**config.mk**
```make
export PLATFORM = ihp-sg13g2
export DESIGN_NAME = fifo_rd_stream
export DESIGN_NICKNAME = d
export VERILOG_FILES = /design/src/rtl/fifo_pkg.sv /design/src/rtl/fifo_rd_stream.sv
export SDC_FILE = /design/constraint.sdc
export NUM_CORES = 1
export LEC_CHECK = 0
export ABC_CLOCK_PERIOD_IN_PS = 1860
export BUFFER_PORTS_ARGS = -buffer_cell sg13g2_buf_1
export CAP_MARGIN = 40
export CORE_AREA = 20 20 83 86
export DETAILED_ROUTE_END_ITERATION = 7
export DIE_AREA = 0 0 103 106
export GPL_TIMING_DRIVEN = 1
export SLEW_MARGIN = 20
export SYNTH_ARGS = -nofsm -noshare
export SYNTH_HDL_FRONTEND = slang
export SYNTH_SLANG_ARGS = --single-unit
```
**constraint.sdc**
```tcl
create_clock -name rclk -period 1.86 [get_ports rclk]
set_input_delay 0.465 -clock rclk [delete_from_list [all_inputs] [get_ports rclk]]
set_output_delay 0.465 -clock rclk [all_outputs]
set_load 0.005 [all_outputs]
```
**src/rtl/fifo_pkg.sv**
```systemverilog
// -----------------------------------------------------------------------------
// fifo_pkg
//   Shared definitions for the FIFO read-side blocks.
//   - DATASIZE_DEF / ADDRSIZE_DEF : default word width and address width
//   - rd_state_e                  : output-buffer state; the encoding equals
//                                   the number of buffered words (0..2)
//   - occ_of                      : maps a buffer state to its occupancy
// -----------------------------------------------------------------------------
package fifo_pkg;

    localparam int DATASIZE_DEF = 8;
    localparam int ADDRSIZE_DEF = 4;

    // Encoding is the occupancy itself, so occ can be taken straight from state.
    typedef enum logic [1:0] {
        EMPTY = 2'd0,
        ONE   = 2'd1,
        TWO   = 2'd2
    } rd_state_e;

    function automatic logic [1:0] occ_of(input rd_state_e s);
        logic [1:0] occ_v;
        occ_v = s;
        return occ_v;
    endfunction

endpackage

```
**src/rtl/fifo_rd_stream.sv**
```systemverilog
// -----------------------------------------------------------------------------
// fifo_rd_stream
//   Converts the read side of an asynchronous FIFO (empty flag + combinational
//   read data + increment strobe) into a valid/ready stream with a registered
//   data output. A 2-entry first-word-fall-through buffer (head + skid) lets
//   rinc be decided from buffer state only, so m_ready never reaches rinc
//   combinationally while still sustaining one word per cycle.
//
//   Parameters
//     DATASIZE : word width in bits
//     ADDRSIZE : FIFO address width, carried for the enclosing FIFO only
//
//   Ports
//     rclk    in   read-domain clock
//     rrst_n  in   asynchronous active-low reset
//     rempty  in   registered empty flag from the read-pointer stage
//     rdata   in   FIFO memory data at the current read address
//     rinc    out  read-increment request (a word is consumed when high)
//     flush   in   synchronous clear of the buffer, FIFO pointers untouched
//     m_valid out  downstream data valid
//     m_ready in   downstream accept
//     m_data  out  downstream data (head register)
//     occ     out  number of buffered words, 0..2
// -----------------------------------------------------------------------------
module fifo_rd_stream
    import fifo_pkg::*;
#(
    parameter int DATASIZE = DATASIZE_DEF,
    parameter int ADDRSIZE = ADDRSIZE_DEF
) (
    input  logic                rclk,
    input  logic                rrst_n,
    input  logic                rempty,
    input  logic [DATASIZE-1:0] rdata,
    output logic                rinc,
    input  logic                flush,
    output logic                m_valid,
    input  logic                m_ready,
    output logic [DATASIZE-1:0] m_data,
    output logic [1:0]          occ
);

    // ADDRSIZE matters only to the neighbouring pointer/memory blocks; any
    // legal value folds this term to a constant 1.
    localparam logic ADDR_OK = (ADDRSIZE > 0) ? 1'b1 : 1'b0;

    rd_state_e           state_r;
    logic [DATASIZE-1:0] head_r;
    logic [DATASIZE-1:0] skid_r;

    logic                push_s;
    logic                pop_s;

    // Read request depends only on the empty flag and registered state; the
    // reset term keeps the FIFO pointer still while rrst_n is low.
    assign rinc    = rrst_n & ~rempty & (state_r != TWO) & ADDR_OK;
    assign push_s  = rinc;
    assign m_valid = (state_r != EMPTY);
    assign pop_s   = m_valid & m_ready;
    assign m_data  = head_r;
    assign occ     = occ_of(state_r);

    // Buffer FSM: head always holds the oldest word, skid the younger one.
    always_ff @(posedge rclk or negedge rrst_n) begin
        if (!rrst_n) begin
            state_r <= EMPTY;
            head_r  <= {DATASIZE{1'b0}};
            skid_r  <= {DATASIZE{1'b0}};
        end else if (flush) begin
            // Buffered words and any word read this cycle are dropped.
            state_r <= EMPTY;
        end else begin
            case (state_r)
                EMPTY: begin
                    if (push_s) begin
                        head_r  <= rdata;
                        state_r <= ONE;
                    end else begin
                        state_r <= EMPTY;
                    end
                end
                ONE: begin
                    if (push_s && pop_s) begin
                        // Head leaves and the new word replaces it directly.
                        head_r  <= rdata;
                        state_r <= ONE;
                    end else if (push_s) begin
                        skid_r  <= rdata;
                        state_r <= TWO;
                    end else if (pop_s) begin
                        state_r <= EMPTY;
                    end else begin
                        state_r <= ONE;
                    end
                end
                TWO: begin
                    // rinc is low here, so only a pop can happen.
                    if (pop_s) begin
                        head_r  <= skid_r;
                        state_r <= ONE;
                    end else begin
                        state_r <= TWO;
                    end
                end
                default: begin
                    state_r <= EMPTY;
                end
            endcase
        end
    end

endmodule

```
==> run summary, run 1 <==
Cts bufs inserted - 5
Design area - 0.00175 mm2
Synth area leaders - dfrbpq_1 59%, mux2_1 29%, nand2_1 1.5%, and2_1 1.2%, inv_1 1.1%
Cell mode on critical path - buf_1
Vias per cell - 5.87
Syn nets - 75
Peak Freq - 0.703 GHz
Core area - 0.00377 mm2
Slew Viols, Final - 0
Routed vias - 569
Drt wl/cell - 27.2 um
Placed Area - 0.00169 mm2
Synth Register Bits - 18
Pin count of the biggest net entering global routing - 9
Area fraction of the dominant cell type after synthesis - 0.591
Setup violators final - 0
Max-fanout violation count - 0
Count of cell types in the netlist - 16
Hold WS - 0.322 ns
Sw Share - 0.168
Reg2reg setup slack - 0.79 ns
Avg Inst Size Synth - 24.1 um2
Leak pwr - 133 nW
N_diodes - 0
RSZ-0062 raised after global routing - no
TAP cells - 0
Hold path startpoint - m_data[3]
Power Dens Cells - 504 mW/mm2
Initial antenna violation count - 0
Crit Path Category - input port to primary output
Clock group share of total power - 0.161
Max incr delay on CP - 0.19 ns
Detailed Place HPWL - 2060 um
Maximum vdd drop - 0.00148 V
Total Nets Final - 110
Skew final - 0.00621 ns
Total GRT Usage - 0.0383
Max_cap viols - 0
Status - finished, final reports clean
First-pass GRT wire length - 4270 um
Hold Path Stages - 1
Clock Latency Late Sink - 0.19 ns
RR Startpoint - occ[1]
Pre-Repair DR Iteration Count - 4
Pint - 0.000733 W
Fin Setup TNS - 0 ns
Cell Rows - 16
CTS Hold Buffers Added - 0
Worst path top cell family by delay - simple AND/OR/NAND/NOR gates
Post-Syn Instances - 62
Routed wl Metal4 - 8 um
Die width - 103 um
CP Max Fanout - 6
Register clock-pin slew on the reported worst setup and hold paths - 0.05 ns
Sequence of cells on the critical path - buf_1 > nor2b_2 > and2_1 > buf_1
Final Hold Fails - 0
WHS Endpoint - m_data[3]
CP Capture Type - primary output
Setup Buffers After CTS - 0
Sequential fraction of the synthesis area - 0.591
Tot Pwr - 0.000881 W
CP Launch Type - input port
Relative slew margins - 0.900
Synth warn - 1
Worst r2r path cells - 4
Layout Utilization - 0.463
Antenna viol nets, final - 0
Metal3 wire length - 1370 um
Die area - 0.0109 mm2
Layout area overhead - 17.3%
Dominant cell type by area after synthesis - dfrbpq_1
Remaining DRCs - 0
I/O pin cnt - 25
Share of cells above drive strength 1 - 0.0722
Initial Utilization - 0.395
Switching power - 0.000148 W
Sequential power share - 0.724
Reg2reg end - m_data[0]
Die Ht - 106 um
Minimum clock period - 1.42 ns
Top layer in use - Metal4
Wl on Metal2 - 1260 um
Max clock buf depth - 2
CTS tree - done
Post-Syn Area - 0.00149 mm2
Number of buffers and inverters on the critical path - 2
I/O Buffers - 24
Worst Tran Pin Value - 0.251 ns
Vias in the first global route - 663
Htree depth - 2
Post-CTS sizing - 0
Logic pwr share - 0.115
Worst EP arrival - 0.96 ns
Slowest-stage cell, CP - nor2b_2
DRT iter0 DRCs - 32
Root buffer cell - buf_2
Global route overflow - 0
Clock sinks - 18
Crit share post-route - 0.765
Critical Path RT - 1.39 ns
Hold Crit Class - flip-flop to flip-flop
GPL Wtd Cong - 0.522
Final WL - 2640 um
==> worst reg2reg max path, stage by stage (launching register included) <==
cell	delay [ns]
dfrbpq_1	0.23
nor2b_1	0.14
a22oi_1	0.13
a21oi_2	0.23
mux2_1	0.22
==> cell type report <==
class	count	area, um2
clock buffer	5	45.4
sequential	18	882
multi-input combinational	40	584
fill	226	2020
clock inverter	2	10.9
inverter	3	16.3
timing repair buffer	29	210
==> synth_stat cells <==
| library cell | number |
|---|---|
| nor2b_2 | 1 |
| dfrbpq_1 | 18 |
| nor2b_1 | 1 |
| buf_2 | 1 |
| a21oi_1 | 1 |
| nor2_1 | 2 |
| mux2_1 | 24 |
| o21ai_1 | 1 |
| and2_1 | 2 |
| a22oi_1 | 1 |
| nand3_1 | 1 |
| nand2_1 | 3 |
| nor3_1 | 1 |
| a21oi_2 | 1 |
| inv_1 | 3 |
| nand4_1 | 1 |
==> stage by stage <==
stage | cells | setup WS [ns]
6_report | 97 | 0.438
5_1_grt | 97 | 0.400
4_1_cts | 97 | 0.431
3_5_place_dp | 90 | 0.373
3_3_place_gp | 90 | 0.445
2_1_floorplan | 62 | 0.652
==> metal layers <==
metal / vias up / GRT usage
Metal1: 304 / -
Metal2: 261 / 0.0874
Metal3: 4 / 0.0685
Metal4: 0 / 0
Metal5: - / 0
==> worst max path at each step <==
stage | start | endpoint | depth (start not counted)
after floorplan | rrst_n | m_data[0] | 4
after global placement | rrst_n | m_data[0] | 5
after detailed placement | rrst_n | m_data[0] | 5
after CTS | rrst_n | rinc | 4
after global routing | rrst_n | rinc | 4
final | rrst_n | rinc | 4
==> power groups by stage <==
| stage | Clock, W | Sequential (W) | Combinational, W |
|---|---|---|---|
| 4_1_cts | 0.000146 | 0.000639 | 0.000105 |
| 5_1_grt | 0.000165 | 0.000642 | 0.000113 |
| 2_1_floorplan | 0 | 0.000642 | 0.0000547 |
| 3_5_place_dp | 0 | 0.000647 | 0.000103 |
| 6_report | 0.000142 | 0.000638 | 0.000101 |
| 3_3_place_gp | 0 | 0.000646 | 0.000101 |
==> sequential cells by signal (all words and copies together) (netlist names) <==
signal and cells:
m_data 8, skid_r 8, occ 2
==> logic make-up (layout without fill, tap and decap cells) <==
group           after synthesis  in the layout  synth area share
compound gates                4              4            0.0292
buf+inv                       4             39            0.0170
flops                        18             18             0.591
mux                          24             24             0.292
simple gates                 12             12            0.0706
==> placed cells by master, fill, tap and decap left out, drive strengths merged <==
master / instances
nor3: 1
dfrbpq: 18
o21ai: 1
buf: 34
inv: 5
nand3: 1
nand2: 3
a22oi: 1
nor2b: 2
mux2: 24
nand4: 1
a21oi: 2
nor2: 2
and2: 2
Power figures use the tool's default switching activity.
==> inputs of run 2 (changes only) <==
--- a/config.mk
+++ b/config.mk
@@ -5,7 +5,7 @@
 export SDC_FILE = /design/constraint.sdc
 export NUM_CORES = 1
 export LEC_CHECK = 0
-export ABC_CLOCK_PERIOD_IN_PS = 1860
+export ABC_CLOCK_PERIOD_IN_PS = 1350
 export BUFFER_PORTS_ARGS = -buffer_cell sg13g2_buf_1
 export CAP_MARGIN = 40
 export CORE_AREA = 20 20 83 86
==> constraint.sdc (replaced) <==
create_clock -name rclk -period 1.35 [get_ports rclk]
set_input_delay 0.3375 -clock rclk [delete_from_list [all_inputs] [get_ports rclk]]
set_output_delay 0.3375 -clock rclk [all_outputs]
set_load 0.005 [all_outputs]
==> run summary, run 2 (synthesis results as in run 1) <==
Status - finished, final reports clean (unchanged)
Final WL - 2580 um (was 2640 um)
Drt wl/cell - 26.1 um (was 27.2 um)
Htree depth - 2 (unchanged)
Final Hold Fails - 0 (unchanged)
Crit Path Category - input port to primary output (unchanged)
RSZ-0062 raised after global routing - no (unchanged)
Critical path startpoint - rrst_n (unchanged)
Pre-Repair DR Iteration Count - 4 (unchanged)
Hold Crit Class - input port to flip-flop (was flip-flop to flip-flop)
Cell mode on critical path - buf_1 (unchanged)
Worst Tran Pin Value - 0.232 ns (was 0.251 ns)
Sequence of cells on the critical path - buf_1 > nor2b_2 > and2_1 > buf_1 (unchanged)
Share of cells above drive strength 1 - 0.0909 (was 0.0722)
Setup Buffers After CTS - 0 (unchanged)
GPL Wtd Cong - 0.529 (was 0.522)
Crit path capture - rinc (unchanged)
DRT iter0 DRCs - 29 (was 32)
Crit share post-route - 0.799
Post-CTS sizing - 0 (unchanged)
Worst EP arrival - 0.74 ns (was 0.96 ns)
N_diodes - 0 (unchanged)
RR Startpoint - occ[1] (unchanged)
Max clock buf depth - 2 (unchanged)
CP Launch Type - input port (unchanged)
Relative slew margins - 0.907 (was 0.900)
Routed vias - 580 (was 569)
Vias per cell - 5.86 (was 5.87)
Max-fanout violation count - 0 (unchanged)
Die area - 0.0109 mm2 (unchanged)
Worst r2r path cells - 5 (was 4)
CP Capture Type - primary output (unchanged)
Commonest cells after routing, fill and taps aside - 29 x buf_1, 24 x mux2_1, 18 x dfrbpq_1 (unchanged)
Cts bufs inserted - 5 (unchanged)
TAP cells - 0 (unchanged)
Hold WS - 0.309 ns (was 0.322 ns)
Clock sinks - 18 (unchanged)
Reg2reg end - m_data[6] (was m_data[0])
Root buffer cell - buf_2 (unchanged)
Clock Latency Late Sink - 0.19 ns (about the same)
Remaining DRCs - 0 (unchanged)
Fin Setup TNS - 0 ns (unchanged)
Maximum vdd drop - 0.00390 V (was 0.00148 V)
Tot Pwr - 0.00121 W (was 0.000881 W)
Critical Path RT - 1.01 ns (was 1.39 ns)
Routed wl Metal4 - 33 um (was 8 um)
Reg2reg setup slack - 0.37 ns (was 0.79 ns)
Slowest-stage cell, CP - nor2b_2 (unchanged)
Antenna viol nets, final - 0 (unchanged)
Leak pwr - 132 nW (was 133 nW)
I/O pin cnt - 25 (unchanged)
Cell Rows - 16 (unchanged)
Slew Viols, Final - 0 (unchanged)
Vias in the first global route - 644 (was 663)
Most common library cell in the layout ignoring fill and taps - buf_1 (unchanged)
Setup violators final - 0 (unchanged)
Core area - 0.00377 mm2 (unchanged)
Max incr delay on CP - 0.15 ns (was 0.19 ns)
Detailed Place HPWL - 2020 um (was 2060 um)
Layout Utilization - 0.470 (was 0.463)
Layout area overhead - 18.9% (was 17.3%)
Initial antenna violation count - 0 (unchanged)
CTS tree - done (unchanged)
Initial Utilization - 0.395 (unchanged)
Register clock-pin slew on the reported worst setup and hold paths - 0.05 ns (about the same)
Die Ht - 106 um (unchanged)
Die width - 103 um (unchanged)
Layout filler cell count - 230 (was 226)
Global route overflow - 0 (unchanged)
Wl on Metal2 - 1250 um (was 1260 um)
I/O Buffers - 24 (unchanged)
Max_cap viols - 0 (unchanged)
Minimum clock period - 1.08 ns
Total GRT Usage - 0.0363 (was 0.0383)
First-pass GRT wire length - 4200 um (was 4270 um)
CP Max Fanout - 6 (unchanged)
Power Dens Cells - 682 mW/mm2 (was 504 mW/mm2)
Peak Freq - 0.927 GHz
CTS Hold Buffers Added - 0 (unchanged)
Skew final - 0.00150 ns (was 0.00621 ns)
Pin count of the biggest net entering global routing - 9 (unchanged)
Metal3 wire length - 1300 um (was 1370 um)
Total Nets Final - 112 (was 110)
-- run 2: per-layer routing --
layer | vias up | part of all wire | GRT usage
Metal5 | - | 0 | 0
Metal4 | 0 | 0.013 | 0
Metal3 | 12 | 0.50 | 0.0602
Metal2 | 262 | 0.49 | 0.0892
Metal1 | 306 | - | -
-- run 2: through the flow --
stage               instance area [um2]  instances  worst slack [ns]
CTS                                1770         99             0.268
finish                             1770         99             0.271
global route                       1770         99             0.231
floorplan                          1490         62             0.269
global placement                   1720         92             0.149
detailed placement                 1720         92             0.139
-- run 2: critical path, delay by kind of cell --
kind,cells,cell delay (ns)
AND/OR/NAND/NOR,2,0.27
buffers and inverters,2,0.14
-- run 2: area by class of cell --
cell class / count / area, um2 / share of cell area
flip-flops and latches: 18 / 882 / 0.497
repair buffers: 31 / 234 / 0.132
clock inverters: 2 / 10.9 / 0.00614
clock buffers: 5 / 45.4 / 0.0256
inverters: 3 / 16.3 / 0.00921
multi-input cells: 40 / 584 / 0.330
-- run 2: how the worst min path moves through the flow --
| stage | slack, ns | startpoint | to | depth (start not counted) |
|---|---|---|---|---|
| finish | 0.31 | flush | occ[0] | 2 |
| global placement | 0.31 | m_data[5] | m_data[5] | 1 |
| CTS | 0.30 | flush | occ[0] | 2 |
| detailed placement | 0.31 | m_data[7] | m_data[7] | 1 |
| floorplan | 0.30 | skid_r[0] | skid_r[0] | 1 |
| global route | 0.31 | flush | occ[0] | 2 |
-- run 2: report_power, final --
part | switching, W | internal [W]
clock network | 0.000113 | 0.0000779
registers | 0.0000321 | 0.000847
logic | 0.0000520 | 0.0000865
